File: src/rtl/ram_mover_pkg.sv
// Shared types for the RAM mover: command op codes, FSM state encodings
// and default widths.
package ram_mover_pkg;

  localparam int AW_DEF = 8;
  localparam int DW_DEF = 8;
  localparam int LW_DEF = 8;

  typedef enum logic [1:0] {
    OP_READ  = 2'd0,
    OP_WRITE = 2'd1,
    OP_COPY  = 2'd2,
    OP_FILL  = 2'd3
  } op_e;

  typedef enum logic [2:0] {
    S_IDLE  = 3'd0,
    S_RD    = 3'd1,
    S_WR    = 3'd2,
    S_CP_RD = 3'd3,
    S_CP_WR = 3'd4,
    S_FL_WR = 3'd5,
    S_DONE  = 3'd6
  } state_e;

endpackage

File: src/rtl/ram_mover.sv
// Command sequencer in front of a single-port RAM: single read/write,
// ascending block copy and block fill, one command at a time.
//
// state   | meaning
// IDLE    | ready for a command
// RD      | read strobe low, capture mem_rdata at cycle end
// WR      | write strobe low, RAM writes at cycle end
// CP_RD   | copy: read source byte into the write-data register
// CP_WR   | copy: write buffered byte to destination, advance pointers
// FL_WR   | fill: write constant, advance address, one byte per cycle
// DONE    | done pulse, back to IDLE
module ram_mover
  import ram_mover_pkg::*;
#(
  parameter int AW = AW_DEF,
  parameter int DW = DW_DEF,
  parameter int LW = LW_DEF
) (
  input  logic          clk,
  input  logic          rst,
  input  logic          req_valid,
  output logic          req_ready,
  input  logic [1:0]    req_op,
  input  logic [AW-1:0] req_addr,
  input  logic [AW-1:0] req_dst,
  input  logic [DW-1:0] req_data,
  input  logic [LW-1:0] req_len,
  output logic          done,
  output logic [DW-1:0] rd_data,
  output logic [AW-1:0] mem_addr,
  output logic [DW-1:0] mem_wdata,
  input  logic [DW-1:0] mem_rdata,
  output logic          mem_rd_,
  output logic          mem_wr_
);

  state_e        state_q, state_d;
  logic [AW-1:0] addr_q, addr_d;
  logic [AW-1:0] dst_q, dst_d;
  logic [LW-1:0] rem_q, rem_d;
  logic [AW-1:0] mem_addr_q, mem_addr_d;
  logic [DW-1:0] mem_wdata_q, mem_wdata_d;
  logic [DW-1:0] rd_data_q, rd_data_d;
  logic          mem_rd_q, mem_rd_d;
  logic          mem_wr_q, mem_wr_d;
  logic          done_q, done_d;

  always_ff @(posedge clk or posedge rst) begin
    if (rst) begin
      state_q     <= S_IDLE;
      addr_q      <= '0;
      dst_q       <= '0;
      rem_q       <= '0;
      mem_addr_q  <= '0;
      mem_wdata_q <= '0;
      rd_data_q   <= '0;
      mem_rd_q    <= 1'b1;
      mem_wr_q    <= 1'b1;
      done_q      <= 1'b0;
    end else begin
      state_q     <= state_d;
      addr_q      <= addr_d;
      dst_q       <= dst_d;
      rem_q       <= rem_d;
      mem_addr_q  <= mem_addr_d;
      mem_wdata_q <= mem_wdata_d;
      rd_data_q   <= rd_data_d;
      mem_rd_q    <= mem_rd_d;
      mem_wr_q    <= mem_wr_d;
      done_q      <= done_d;
    end
  end

  // Strobes, address and data are registered, so each branch programs the
  // values that the RAM will see during the state being entered.
  always_comb begin
    state_d     = state_q;
    addr_d      = addr_q;
    dst_d       = dst_q;
    rem_d       = rem_q;
    mem_addr_d  = mem_addr_q;
    mem_wdata_d = mem_wdata_q;
    rd_data_d   = rd_data_q;
    mem_rd_d    = 1'b1;
    mem_wr_d    = 1'b1;
    done_d      = 1'b0;

    unique case (state_q)
      S_IDLE: begin
        if (req_valid) begin
          addr_d = req_addr;
          dst_d  = req_dst;
          rem_d  = req_len;
          unique case (op_e'(req_op))
            OP_READ: begin
              state_d    = S_RD;
              mem_rd_d   = 1'b0;
              mem_addr_d = req_addr;
            end
            OP_WRITE: begin
              state_d     = S_WR;
              mem_wr_d    = 1'b0;
              mem_addr_d  = req_addr;
              mem_wdata_d = req_data;
            end
            OP_COPY: begin
              if (req_len == '0) begin
                state_d = S_DONE;
                done_d  = 1'b1;
              end else begin
                state_d    = S_CP_RD;
                mem_rd_d   = 1'b0;
                mem_addr_d = req_addr;
              end
            end
            OP_FILL: begin
              if (req_len == '0) begin
                state_d = S_DONE;
                done_d  = 1'b1;
              end else begin
                state_d     = S_FL_WR;
                mem_wr_d    = 1'b0;
                mem_addr_d  = req_addr;
                mem_wdata_d = req_data;
              end
            end
            default: ;
          endcase
        end
      end
      S_RD: begin
        rd_data_d = mem_rdata;
        state_d   = S_DONE;
        done_d    = 1'b1;
      end
      S_WR: begin
        state_d = S_DONE;
        done_d  = 1'b1;
      end
      S_CP_RD: begin
        // mem_wdata doubles as the copy byte buffer
        state_d     = S_CP_WR;
        mem_wr_d    = 1'b0;
        mem_addr_d  = dst_q;
        mem_wdata_d = mem_rdata;
      end
      S_CP_WR: begin
        addr_d = addr_q + 1'b1;
        dst_d  = dst_q + 1'b1;
        rem_d  = rem_q - 1'b1;
        if (rem_d == '0) begin
          state_d = S_DONE;
          done_d  = 1'b1;
        end else begin
          state_d    = S_CP_RD;
          mem_rd_d   = 1'b0;
          mem_addr_d = addr_d;
        end
      end
      S_FL_WR: begin
        addr_d = addr_q + 1'b1;
        rem_d  = rem_q - 1'b1;
        if (rem_d == '0) begin
          state_d = S_DONE;
          done_d  = 1'b1;
        end else begin
          mem_wr_d   = 1'b0;
          mem_addr_d = addr_d;
        end
      end
      S_DONE: begin
        state_d = S_IDLE;
      end
      default: begin
        state_d = S_IDLE;
      end
    endcase
  end

  assign req_ready = (state_q == S_IDLE);
  assign done      = done_q;
  assign rd_data   = rd_data_q;
  assign mem_addr  = mem_addr_q;
  assign mem_wdata = mem_wdata_q;
  assign mem_rd_   = mem_rd_q;
  assign mem_wr_   = mem_wr_q;

endmodule

File: config.mk
export PLATFORM = asap7
export DESIGN_NAME = ram_mover
export DESIGN_NICKNAME = d
export VERILOG_FILES = /design/src/rtl/ram_mover_pkg.sv /design/src/rtl/ram_mover.sv
export SDC_FILE = /design/constraint.sdc
export NUM_CORES = 1
export LEC_CHECK = 0
export BUFFER_PORTS_ARGS = -buffer_cell BUFx4_ASAP7_75t_R
export CAP_MARGIN = 20
export CORE_ASPECT_RATIO = 0.6
export CORE_MARGIN = 0.5
export CORE_UTILIZATION = 36
export CORNER = BC
export DETAILED_ROUTE_END_ITERATION = 10
export PLACE_DENSITY = 0.6
export SLEW_MARGIN = 0
export SYNTH_ARGS = -nofsm -noshare
export SYNTH_HDL_FRONTEND = slang
export SYNTH_SLANG_ARGS = --single-unit
File: constraint.sdc
# times in ps, capacitances in fF
create_clock -name clk -period 188 [get_ports clk]
set_input_delay 37.6 -clock clk [delete_from_list [all_inputs] [get_ports clk]]
set_output_delay 37.6 -clock clk [all_outputs]
set_load 2 [all_outputs]
### After elaboration in Yosys (flattened, before gate mapping)

Index checks and enable logic that the tools add are counted.

* register bits after elaboration: 54
* input port bits: 45
* output and inout bits: 28
* logic and storage cells: 77

* add/subtract/negate cells: 3
* equal/unequal tests: 14
* muxes and demuxes: 33
* reduce and logical (&&, ||, !) cells: 17

Operators with widths (count)
* 8-bit case mux with 2 select lines: 6
* 8-bit two-way mux: 8
* 8-bit case mux with 3 select lines: 1
* 8-bit by 1-bit adder with 8-bit output, second input constant: 2
* 8-bit logical NOT: 2
* 3-bit case mux with 5 select lines: 1
* 3-bit two-way mux: 4
* 3-bit case mux with 4 select lines: 1
* 4-bit AND reduction: 2
* 2-bit OR reduction: 4
* 8-bit by 1-bit subtractor with 8-bit output, second input constant: 1
* 3-bit by 2-bit == test with 1-bit output, second input constant: 2
* 3-bit == test, second input constant: 2
* 1-bit two-way mux: 6
* 2-bit != test, second input constant: 3
* 3-bit != test, second input constant: 2
* 1-bit case mux with 2 select lines: 3
* 1-bit case mux with 3 select lines: 2
* 2-bit AND reduction: 3
* 2-bit nonzero test: 3
* 2-bit == test, second input constant: 2
* 3-bit by 1-bit == test with 1-bit output, second input constant: 1
* 3-bit logical NOT: 1
* 3-bit by 1-bit != test with 1-bit output, second input constant: 1
* 4 further kinds: 4

### Logic depth before layout (Yosys ltp)

Gate-level depths: netlist of the first run.

* word-level depth: 5
* mapped depth: 8

### Worst setup path before layout of the first run

Ideal clock, no wire load.

* kind: register to register
* start point: register rem_q[1]
* end point: register mem_addr_q[1], in the netlist mem_addr[1]
* arrival: 184.3 ps
* path slack: -10.9 ps
* stages on the path, launching flop included: 7
* path buffers: 1
* path through: DFFASRHQNx1 > AND5x2 > XOR2x1 > AO32x1 > BUFx3 > OR2x2 > OA21x2

* longest elaborated chain between the ends: 4

Ends and longest elaborated chain
* from (decl): RTL line ram_mover.sv:40 `logic [LW-1:0] rem_q, rem_d;`
* from (signal assigned): RTL line ram_mover.sv:64 `rem_q <= rem_d;`
* 8-bit by 1-bit subtractor with 8-bit output: RTL line ram_mover.sv:150, ram_mover.sv:162
* 8-bit logical NOT: RTL line ram_mover.sv:151, ram_mover.sv:163
* 2-bit != test (no source line)
* 4-bit AND reduction (no source line)
* to (signal assigned): RTL line ram_mover.sv:65 `mem_addr_q <= mem_addr_d;`
* to (decl): RTL line ram_mover.sv:41 `logic [AW-1:0] mem_addr_q, mem_addr_d;`

No other way between the ends.
A chain may end at the register's enable or synchronous reset.

### Worst setup path in the final report of the first run

* start point: register state_q[2]
* end point: register mem_addr_q[5], in the netlist mem_addr[5]

* longest elaborated chain between the ends: 4
* elaborated cells between the ends (all ways): 11
* those cells by class: eq/ne (6); mux (1); reduce/logical (4)

Ends and longest elaborated chain
* from (decl): RTL line ram_mover.sv:37 `state_e state_q, state_d;`
* from (signal assigned): RTL line ram_mover.sv:61 `state_q <= state_d;`
* 3-bit == test: RTL line ram_mover.sv:88 `unique case (state_q)`
* 2-bit OR reduction (no source line)
* 2-bit != test (no source line) / 3-bit nonzero test (equally long branches)
* 4-bit AND reduction (no source line)

Several ways; a longest one is shown, not always the timed one.

==> results of run 1 <==
-- worst max-delay path: cells and delay by family, from the launching register on --
family	cells	cell delay, ps
AOI/OAI and AO/OA	4	72
buffers and inverters	3	60
DFF	1	54
-- what timing repair did --
item,CTS,global route
pin swaps,17,20
gates cloned,3,2
gates resized for setup,28,10
setup buffers,23,11
setup endpoints to repair,31,34
-- sequential cells by signal (all words and copies together) (netlist names) --
| signal | count |
|---|---|
| state_q | 3 |
| mem_wr_ | 1 |
| rem_q | 8 |
| mem_wdata | 8 |
| dst_q | 8 |
| mem_rd_ | 1 |
| addr_q | 8 |
| rd_data | 8 |
| done | 1 |
| mem_addr | 8 |
-- layout make-up --
class | instances | area [µm²] | area share (%)
clock buffer | 6 | 0.583 | 0.816
clock inverter | 2 | 0.160 | 0.224
inverter | 51 | 2.30 | 3.22
multi-input combinational | 249 | 26.9 | 37.6
sequential | 54 | 20.5 | 28.6
tap | 66 | 1.92 | 2.69
tie | 54 | 2.36 | 3.30
timing repair buffer | 164 | 16.8 | 23.5
-- cells by family after synthesis --
kind of cell / Yosys count / synth area share [%]
buffers and inverters: 72 / 8.00
DFF: 54 / 40.9
AOI/OAI and AO/OA: 135 / 28.7
and+or+nand+nor: 106 / 20.4
xor gates and xnor gates: 6 / 2.01
other: 1 / 0.0873
-- cell usage in the layout, fill, tap and decap left out, drive strengths merged, types with 3 or more instances in the layout --
cell / instances
AND2: 17
AND3: 19
AND4: 4
AO21: 45
AO22: 10
AO221: 4
AO32: 6
AOI21: 11
BUF: 170
DFFASRHQN: 54
INV: 53
NAND2: 24
NAND3: 4
NOR2: 11
OA21: 41
OA211: 5
OAI21: 6
OAI22: 4
OR2: 4
OR3: 14
OR4: 8
TIEHI: 54
XNOR2: 3
XOR2: 3
-- metal layers --
layer	part of all wire, %	up-vias
M6	0	0
M5	2.4	0
M7	0	-
M1	-	1647
M4	13	61
M3	41	353
M2	44	2421
-- metrics by stage --
stage | worst slack, ps | area, µm² | util, %
CTS | -11.2 | 69.9 | 51.7
detailed placement | -20.3 | 65.4 | 48.4
floorplan | -4.98 | 52.7 | -
global route | -16.2 | 71.5 | 52.9
finish | -13.9 | 71.5 | 52.9
global placement | -18.2 | 65.4 | 48.4
-- report_power, final --
part / internal [mW] / switching (mW) / leakage [nW]
registers: 0.299 / 0 / 6.21
clock network: 0.0777 / 0.147 / 0.538
logic: 0.0411 / 0.0352 / 47.8
total: 0.418 / 0.182 / 54.6
-- worst min path at each step --
stage	start	slack [ps]	cells after the start	endpoint
after CTS	mem_rdata[5]	9	2	rd_data[5]$_DFFE_PP0P_
after floorplan	req_len[6]	39	2	rem_q[6]$_DFFE_PP0P_
final	mem_rdata[5]	9	2	rd_data[5]$_DFFE_PP0P_
after detailed placement	rd_data[3]$_DFFE_PP0P_	48	2	rd_data[3]$_DFFE_PP0P_
after global routing	mem_rdata[5]	7	2	rd_data[5]$_DFFE_PP0P_
after global placement	rd_data[4]$_DFFE_PP0P_	48	2	rd_data[4]$_DFFE_PP0P_
==> impl_results.rst, run 1 <==
.. list-table::
   :header-rows: 1

   * - Metric
     - Value
   * - Run status
     - complete, but fails checks
   * - Failing checks
     - setup timing
   * - Number of DRC markers in iteration 0
     - 85
   * - Critical-path cell list
     - BUFx3 > BUFx6f > AO21x1 > AO32x1 > BUFx3 > OA21x2 > AOI21x1
   * - Number of ports placed on the die boundary
     - 73
   * - Via count of the first global-routing pass
     - 3905
   * - Chip Height
     - 10.1 µm
   * - Yosys synthesis warning count
     - 1
   * - Proportion of layout cells with a drive suffix above 1
     - ~45%
   * - Worst-path clk slew
     - 24 ps
   * - CP Class
     - reg -> reg
   * - Stage delay of the slowest cell on the critical path
     - 54 ps
   * - Die span in x
     - 16.2 µm
   * - Cell type of the slowest stage on the worst timing path
     - DFFASRHQNx1_ASAP7_75t_R
   * - Leading cell types by total area after synthesis
     - DFFASRHQNx1_ASAP7_75t_R 41%, OA21x2_ASAP7_75t_R 8.4%, AO21x1_ASAP7_75t_R 7.9%
   * - Sum of routed wire segments on M2
     - 564 µm
   * - Initial Utilization
     - 37.1%
   * - Total Power
     - 0.600 mW
   * - Htree depth
     - 2
   * - TritonCTS clock tree
     - done
   * - Mapped Avg Cell Area
     - 0.134 µm²
   * - Antenna diode count
     - 0
   * - Leakage dissipation
     - 54.6 nW
   * - Mean number of vias per cell
     - 6.94
   * - Final critical-path required period
     - 202 ps
   * - Most prevalent standard cell on the critical path
     - BUFx3_ASAP7_75t_R
   * - Number of buffers on the longest clock path
     - 2
   * - Most frequent cell after synthesis
     - DFFASRHQNx1_ASAP7_75t_R
   * - Primary flip-flop cell chosen by synthesis mapping
     - DFFASRHQNx1_ASAP7_75t_R
   * - Final-layout setup total negative slack
     - -176 ps
   * - Data arrival, critical path
     - 234 ps
   * - Largest net degree at the start of global routing
     - 22
   * - Gate count after technology mapping
     - between 300 and 400
   * - Netlist cell types
     - 40
   * - Worst setup EP type
     - flop
   * - Worst Tran Pin Value
     - 103 ps
   * - Layout net count
     - between 600 and 700
   * - Final setup vio count
     - 26
   * - Core Region
     - 135 µm²
   * - Routed wire length
     - about 1300 µm
   * - Clk Tree Root Cell
     - BUFx4_ASAP7_75t_R
   * - Detail Route M4 WL
     - between 150 and 200 µm
   * - Reg2reg start
     - state_q[2]$_DFFE_PP0P_
   * - Required time worst endpoint
     - between 200 and 250 ps
   * - Detail-routed net length per standard cell
     - 2.00 µm
   * - Inserted Clock Buffers
     - 5
   * - Final cell count without fillers
     - roughly 650
   * - Vias post-DR
     - 4482
   * - Filler cells
     - roughly 730
   * - Mapped Area
     - 50.1 µm²
   * - Area fraction of the dominant cell type after synthesis
     - between 40% and 50%
   * - Area growth from synthesis to final layout
     - 42.7%
   * - Max-Cap Viols
     - 0
   * - Worst Setup EP
     - mem_addr[5]$_DFFE_PP0P_
   * - Post-route ant nets
     - 0
   * - Number of hold violations in the final report
     - 0
   * - Hold-fix buffers at CTS
     - 0
   * - Worst setup slack after layout
     - -13.9 ps
   * - M3 Routed Length
     - 536 µm
   * - Max Clock Freq
     - about 5.0 GHz
   * - DRC violation count after routing
     - 0
   * - M2 usage
     - a little over a quarter
   * - Length in cells of the worst reg-to-reg path
     - 7
   * - Number of clock sinks
     - 54
   * - Layer carrying the most global-route usage
     - M2
   * - Global-route wire length before repair
     - 1970 µm
   * - Total power divided by cell area
     - ~8400 nW/µm²
   * - Overall fraction of global-route tracks in use
     - 9.62%
   * - M4 usage in global routing
     - between 2 and 3%
   * - Half-perimeter wire length of the detailed placement result
     - approximately 950 µm
   * - Overall overflow remaining after global route
     - 0
   * - Placed Cells
     - 599
   * - Largest area contributor in the netlist
     - DFFASRHQNx1_ASAP7_75t_R
   * - Maximum fanout along the worst path
     - 5
   * - Synth top cells by count
     - 54 x DFFASRHQNx1_ASAP7_75t_R, 50 x INVx1_ASAP7_75t_R, 45 x AO21x1_ASAP7_75t_R, 41 x OA21x2_ASAP7_75t_R, 22 x NAND2x1_ASAP7_75t_R
   * - Number of port buffers
     - between 70 and 80
   * - Async SR Flop Fraction
     - 100%
   * - Unrepaired setup endpoints after global routing
     - true
   * - Worst flop-to-flop path endpoint
     - mem_addr[5]$_DFFE_PP0P_
   * - Pins Over Slew Limit
     - 0
   * - Max Clock Skew
     - 3.09 ps
   * - Kind of launch point of the worst setup path
     - flop
   * - Worst setup startpoint
     - state_q[2]$_DFFE_PP0P_
   * - Fraction of M3 tracks used by global routing
     - 15.9%
   * - Worst slew margin
     - 67.9%
   * - Die ar.
     - ~160 µm²
   * - First-pass detailed-route iteration total
     - 4
   * - Worst-case register-to-register setup slack
     - -14 ps
   * - Maximum vdd drop
     - 3.74 mV
   * - Clock Latency Late Sink
     - 45 ps
   * - Class of the tightest hold or removal check
     - in -> reg
   * - Sequential cell area fraction in the yosys report
     - 40.9%
   * - Post-Route Hold Slack
     - 9.03 ps
   * - Register bit count reported by yosys
     - 54
   * - Final Wtd Congestion
     - 0.602
   * - Num rows
     - 33
   * - Final Cycle Share
     - 107%
(Power assumes the default switching activity.)
==> run 2: changes to the inputs <==
==> constraint.sdc (replaced) <==
# times in ps, capacitances in fF
create_clock -name clk -period 188 [get_ports clk]
set_input_delay 37.6 -clock clk [delete_from_list [all_inputs] [get_ports clk]]
set_output_delay 37.6 -clock clk [all_outputs]
set_load 10 [all_outputs]
==> run 2 against run 1 <==
The run still ends with setup timing unresolved. Combinational power barely moved. Register-to-register slack barely moved. Sequential cell count unchanged. Final cell count fell by 2.8%. Worst hold slack hardly changed. Count of clock-buffer cells in the layout unchanged. Non-clock buffer count shrank 16. Sequential share of layout area is 0.57 points higher. Critical path type unchanged. Critical endpoint unchanged. Largest cell class unchanged. Largest power group unchanged.
==> impl_results.rst, run 2 (synthesis gave the netlist of run 1 again) <==
.. list-table::
   :header-rows: 1

   * - Metric
     - Value
   * - Run status
     - complete, but fails checks
   * - Failing checks
     - setup timing
   * - Critical-path cell list
     - BUFx3 > BUFx6f > AO21x1 > AO32x1 > BUFx3 > OA21x2 > AOI21x1
   * - Layout net count
     - a little over 600
   * - Final Wtd Congestion
     - slightly below 0.6
   * - Pins Over Slew Limit
     - 0
   * - Total Power
     - roughly 0.63 mW
   * - Number of ports placed on the die boundary
     - 73
   * - Number of port buffers
     - 72
   * - Final Cycle Share
     - 107%
   * - Number of buffers on the longest clock path
     - 2
   * - Class of the tightest hold or removal check
     - in -> reg
   * - Largest net degree at the start of global routing
     - 18
   * - Register Area
     - 20.5 µm²
   * - First-pass detailed-route iteration total
     - 4
   * - Clk Tree Root Cell
     - BUFx4_ASAP7_75t_R
   * - Htree depth
     - 2
   * - CP Class
     - reg -> reg
   * - Clock Latency Late Sink
     - between 40 and 50 ps
   * - Worst setup EP type
     - flop
   * - Vias post-DR
     - 4347
   * - TritonCTS clock tree
     - done
   * - Number of hold violations in the final report
     - 0
   * - Multi-input logic area
     - 26.3 µm²
   * - Cell type of the slowest stage on the worst timing path
     - DFFASRHQNx1_ASAP7_75t_R
   * - Max-Cap Viols
     - 0
   * - Initial Utilization
     - 37.1%
   * - Num rows
     - 33
   * - Final setup vio count
     - 21
   * - Final critical-path required period
     - 201 ps
   * - Placed Cells
     - 603
   * - Most frequent standard cell in the layout excluding fill and tap cells
     - BUFx4_ASAP7_75t_R
   * - Kind of launch point of the worst setup path
     - flop
   * - Half-perimeter wire length of the detailed placement result
     - 955 µm
   * - Worst slew margin
     - around 67%
   * - Overall fraction of global-route tracks in use
     - under 10%
   * - Maximum fanout along the worst path
     - 5
   * - Proportion of layout cells with a drive suffix above 1
     - 43.2%
   * - Global-route wire length before repair
     - 1910 µm
   * - Sum of routed wire segments on M2
     - 534 µm
   * - Detail-routed net length per standard cell
     - 1.96 µm
   * - Stage delay of the slowest cell on the critical path
     - 60 ps
   * - Die ar.
     - about 160 µm²
   * - Final cell count without fillers
     - 628
   * - Via count of the first global-routing pass
     - slightly below 4k
   * - Worst Tran Pin Value
     - 106 ps
   * - Antenna diode count
     - 0
   * - M3 Routed Length
     - 527 µm
   * - Leakage dissipation
     - 52.6 nW
   * - Post-Route Hold Slack
     - between 9 and 10 ps
   * - Detail Route M4 WL
     - approximately 140 µm
   * - DRC violation count after routing
     - 0
   * - Number of DRC markers in iteration 0
     - 81
   * - Routed wire length
     - 1230 µm
   * - Maximum vdd drop
     - ~3.5 mV
   * - Core Region
     - 135 µm²
   * - Overall overflow remaining after global route
     - 0
   * - Filler cells
     - 699
   * - Most prevalent standard cell on the critical path
     - BUFx3_ASAP7_75t_R
   * - Inserted Clock Buffers
     - 5
   * - Data arrival, critical path
     - 234 ps
   * - Worst-path clk slew
     - 23 ps
   * - Max Clock Skew
     - 3.59 ps
   * - Worst setup slack after layout
     - -12.9 ps
   * - Final-layout setup total negative slack
     - -173 ps
   * - Total power divided by cell area
     - 8990 nW/µm²
   * - Required time worst endpoint
     - 221 ps
   * - Post-route ant nets
     - 0
   * - Chip Height
     - 10.1 µm
   * - Hold-fix buffers at CTS
     - 0
   * - Area growth from synthesis to final layout
     - 39.9%
   * - Number of clock sinks
     - 54
   * - Max Clock Freq
     - 4.98 GHz
   * - Unrepaired setup endpoints after global routing
     - true
   * - Die span in x
     - 16.2 µm
   * - Mean number of vias per cell
     - about 6.9
   * - Top library cells by usage in the layout, fill and taps aside
     - 76 x BUFx4_ASAP7_75t_R, 54 x DFFASRHQNx1_ASAP7_75t_R, 54 x TIEHIx1_ASAP7_75t_R, 51 x BUFx3_ASAP7_75t_R, 48 x INVx1_ASAP7_75t_R
## run 2: per-stage QoR
step	instance area (µm²)	util [%]	worst slack (ps)
after floorplan	52.8	-	-4.98
after global placement	65.9	48.8	-14.4
after detailed placement	65.9	48.8	-15.1
after CTS	68.0	50.3	-13.7
after global routing	70.1	51.8	-17.5
final	70.1	51.8	-12.9
## run 2: what timing repair did
item | CTS | global route
gates cloned | 2 | 1
setup endpoints to repair | 30 | 50
setup buffers | 5 | 9
hold endpoints to repair | 0 | 0
resized for setup | 15 | 23
pin swaps | 3 | 4
## run 2: layout make-up
cell class / instances / area share, %
multi-input combinational: 247 / 37.5
sequential: 54 / 29.2
timing repair buffer: 148 / 22.6
tie: 54 / 3.37
inverter: 51 / 3.27
tap: 66 / 2.75
clock buffer: 6 / 1.06
clock inverter: 2 / 0.270
## run 2: final timing paths
check                                         start                       end  slack (ps)  cells past startpoint
max                          state_q[2]$_DFFE_PP0P_   mem_addr[5]$_DFFE_PP0P_         -13                      7
min                                     req_addr[2]     addr_q[2]$_DFFE_PP0P_           9                      3
max reg2reg                  state_q[2]$_DFFE_PP0P_   mem_addr[5]$_DFFE_PP0P_         -13                      7
min reg2reg                mem_wdata[1]$_DFFE_PP0P_  mem_wdata[1]$_DFFE_PP0P_          49                      2
max in group asynchronous                       rst    state_q[2]$_DFFE_PP0P_         110                      3
min in group asynchronous                       rst    rd_data[7]$_DFFE_PP0P_          17                      2
## run 2: worst max-delay path, delay by kind of cell, from the launching register on
kind,cells,cell delay [ps]
buf+inv,3,57
compound gates,4,71
flops,1,60
## run 2: power by group
| group | internal, mW | total, mW | switching (mW) |
|---|---|---|---|
| sequential | 0.299 | 0.299 | 0 |
| clock | 0.108 | 0.255 | 0.147 |
| combinational | 0.0412 | 0.0763 | 0.0351 |
| total | 0.448 | 0.630 | 0.182 |
## run 2: routing by layer
layer / GRT usage [%] / vias to the layer above / share of wire [%]
M2: 24.7 / 2398 / 43
M4: 3.28 / 57 / 11
M1: - / 1607 / -
M6: 0 / 0 / 0
M3: 16.0 / 285 / 43
M5: 1.41 / 0 / 2.1
M7: 0 / - / 0
==> run 3: changes to the inputs <==
--- a/config.mk
+++ b/config.mk
@@ -6,13 +6,15 @@
 export NUM_CORES = 1
 export LEC_CHECK = 0
 export BUFFER_PORTS_ARGS = -buffer_cell BUFx4_ASAP7_75t_R
-export CAP_MARGIN = 20
+export CAP_MARGIN = 10
+export CELL_PAD_IN_SITES_DETAIL_PLACEMENT = 1
+export CELL_PAD_IN_SITES_GLOBAL_PLACEMENT = 1
 export CORE_ASPECT_RATIO = 0.6
 export CORE_MARGIN = 0.5
 export CORE_UTILIZATION = 36
 export CORNER = BC
 export DETAILED_ROUTE_END_ITERATION = 10
-export PLACE_DENSITY = 0.6
+export PLACE_DENSITY = 0.72
 export SLEW_MARGIN = 0
 export SYNTH_ARGS = -nofsm -noshare
 export SYNTH_HDL_FRONTEND = slang
==> run 3 against run 2 <==
The flow still finishes with violations (setup timing). Clock skew decreased by 0.31 ps. Non-clock buffer count increased by 9. Via count increased by 3.3%. Sequential power about the same. Sequential cell count unchanged.
==> impl_results.rst, run 3 (synthesis gave the netlist of run 1 again) <==
.. list-table::
   :header-rows: 1

   * - Metric
     - Value
   * - Run status
     - complete, but fails checks
   * - Failing checks
     - setup timing
   * - Number of clock sinks
     - 54
   * - DRC violation count after routing
     - 0
   * - Core Region
     - 135 µm²
   * - Maximum fanout along the worst path
     - 6
   * - Worst Tran Pin Value
     - 112 ps
   * - Critical-path cell list
     - BUFx3 > BUFx6f > AO21x1 > AO32x1 > BUFx3 > OA21x2 > AOI21x1
   * - Die ar.
     - 165 µm²
   * - Worst slew margin
     - 65.1%
   * - Kind of launch point of the worst setup path
     - flop
   * - Worst-path clk slew
     - 22 ps
   * - Clk Tree Root Cell
     - BUFx4_ASAP7_75t_R
   * - Area growth from synthesis to final layout
     - 40.7%
   * - Number of buffers on the longest clock path
     - 2
   * - Largest net degree at the start of global routing
     - 21
   * - Max Clock Skew
     - 3.28 ps
   * - Final setup vio count
     - 34
   * - Required time worst endpoint
     - 219 ps
   * - Worst setup EP type
     - flop
   * - TritonCTS clock tree
     - done
   * - Final critical-path required period
     - between 200 and 250 ps
   * - Routed wire length
     - around 1400 µm
   * - Post-route cell area
     - just over 70 µm²
   * - Max Clock Freq
     - 4.95 GHz
   * - Worst setup slack after layout
     - -14.0 ps
   * - Htree depth
     - 2
   * - First-pass detailed-route iteration total
     - 4
   * - Overall overflow remaining after global route
     - 0
   * - Number of hold violations in the final report
     - 0
   * - Layout net count
     - about 620
   * - Class of the tightest hold or removal check
     - in -> reg
   * - Post-route ant nets
     - 0
   * - Pins Over Slew Limit
     - 0
   * - Detail-routed net length per standard cell
     - between 2 and 2.5 µm
   * - Filler cells
     - roughly 950
   * - Mean number of vias per cell
     - 7.05
   * - Stage delay of the slowest cell on the critical path
     - between 50 and 60 ps
   * - Clock Latency Late Sink
     - around 45 ps
   * - Inserted Clock Buffers
     - 5
   * - Unrepaired setup endpoints after global routing
     - true
   * - Die span in x
     - 16.2 µm
   * - Dpl cell area
     - between 60 and 70 µm²
   * - Number of DRC markers in iteration 0
     - 85
   * - Initial Utilization
     - 37.1%
   * - Cell type of the slowest stage on the worst timing path
     - DFFASRHQNx1_ASAP7_75t_R
   * - Most frequent standard cell in the layout excluding fill and tap cells
     - BUFx4_ASAP7_75t_R
   * - Data arrival, critical path
     - approximately 230 ps
   * - Bufs and invs on worst path
     - 3
   * - Num rows
     - 33
   * - Number of ports placed on the die boundary
     - between 70 and 80
   * - Final Cycle Share
     - 107%
   * - Detail Route M4 WL
     - 163 µm
   * - Overall fraction of global-route tracks in use
     - 10.3%
   * - Global-route wire length before repair
     - 2100 µm
   * - Antenna diode count
     - 0
   * - Total power divided by cell area
     - 8580 nW/µm²
   * - Dominant delay contributor by cell family on the critical path
     - compound AO/OA/AOI/OAI gates
   * - Total Power
     - 0.605 mW
   * - CP Class
     - reg -> reg
   * - Vias post-DR
     - 4492
   * - M3 Routed Length
     - 608 µm
   * - Chip Height
     - 10.1 µm
   * - Final Wtd Congestion
     - between 0.5 and 0.6
   * - Sum of routed wire segments on M2
     - between 500 and 600 µm
   * - Leakage dissipation
     - 53.1 nW
   * - Most prevalent standard cell on the critical path
     - BUFx3_ASAP7_75t_R
   * - Top library cells by usage in the layout, fill and taps aside
     - 76 x BUFx4_ASAP7_75t_R, 62 x BUFx3_ASAP7_75t_R, 54 x DFFASRHQNx1_ASAP7_75t_R, 54 x TIEHIx1_ASAP7_75t_R, 49 x INVx1_ASAP7_75t_R
   * - Number of port buffers
     - 72
   * - Half-perimeter wire length of the detailed placement result
     - 1040 µm
   * - Maximum vdd drop
     - around 3.2 mV
   * - Max-Cap Viols
     - 0
   * - Via count of the first global-routing pass
     - 4155
   * - Proportion of layout cells with a drive suffix above 1
     - 44.3%
run 3: changes by cell type in the layout (fill, tap and decap cells not counted), sizes merged:
cell | previous run | this run
AO21 | 45 | 46
INV | 53 | 52
BUF | 154 | 163
run 3: power by group:
part | total (mW) | leakage [nW] | internal [mW] | switching, mW
sequential | 0.299 | 6.21 | 0.299 | 0
clock | 0.228 | 0.582 | 0.0914 | 0.137
combinational | 0.0778 | 46.3 | 0.0417 | 0.0361
total | 0.605 | 53.1 | 0.432 | 0.173
run 3: repair_timing:
item | 4_1_cts | 5_1_grt
endpoints found under the hold margin | 0 | 0
resized for setup | 23 | 15
cloned | 2 | 3
setup buffers | 20 | 4
hold buffers | 0 | 0
pin swaps | 10 | 11
setup endpoints to repair | 32 | 48
run 3: worst paths after layout:
path / from / to / slack (ps) / depth (start not counted)
hold reg to reg: rd_data[3]$_DFFE_PP0P_ / rd_data[3]$_DFFE_PP0P_ / 49 / 2
min in group asynchronous: rst / mem_wdata[6]$_DFFE_PP0P_ / 19 / 2
setup reg to reg: state_q[2]$_DFFE_PP0P_ / mem_addr[5]$_DFFE_PP0P_ / -14 / 7
setup / recovery: state_q[2]$_DFFE_PP0P_ / mem_addr[5]$_DFFE_PP0P_ / -14 / 7
hold / removal: req_addr[2] / addr_q[2]$_DFFE_PP0P_ / 11 / 3
max in group asynchronous: rst / rd_data[3]$_DFFE_PP0P_ / 107 / 3
run 3: area by class of cell:
type | instances | area, µm² | share of cell area [%]
Multi-Input combinational cell | 248 | 26.4 | 37.5
Sequential cell | 54 | 20.5 | 29.0
Timing Repair Buffer | 157 | 16.3 | 23.1
Tie cell | 54 | 2.36 | 3.35
Inverter | 51 | 2.29 | 3.25
Tap cell | 66 | 1.92 | 2.73
Clock buffer | 6 | 0.685 | 0.972
Clock inverter | 1 | 0.0729 | 0.103
run 3: per-layer routing:
layer,up-vias,track usage [%],share of wire (%)
M2,2499,27.3,43
M4,58,2.68,12
M5,0,1.62,2.2
M3,306,18.5,43
M7,-,0,0
M1,1629,-,-
M6,0,0,0
run 3: tightest hold or removal path: cells and delay by family:
kind	cells	cell delay, ps
buffers and inverters	1	17
AO/OA/AOI/OAI	2	14
run 3: stage by stage:
stage / hold slack (ps) / std cells / setup TNS (ps) / worst slack, ps / utilization, %
after floorplan: 38.6 / 427 / -30.4 / -4.98 / -
after global placement: 47.6 / 603 / -204 / -12.7 / 48.8
after detailed placement: 48.2 / 603 / -248 / -16.4 / 48.8
after global routing: 9.51 / 637 / -403 / -17.2 / 52.2
final: 10.8 / 637 / -296 / -14.0 / 52.2
after CTS: 10.1 / 632 / -194 / -11.6 / 51.3
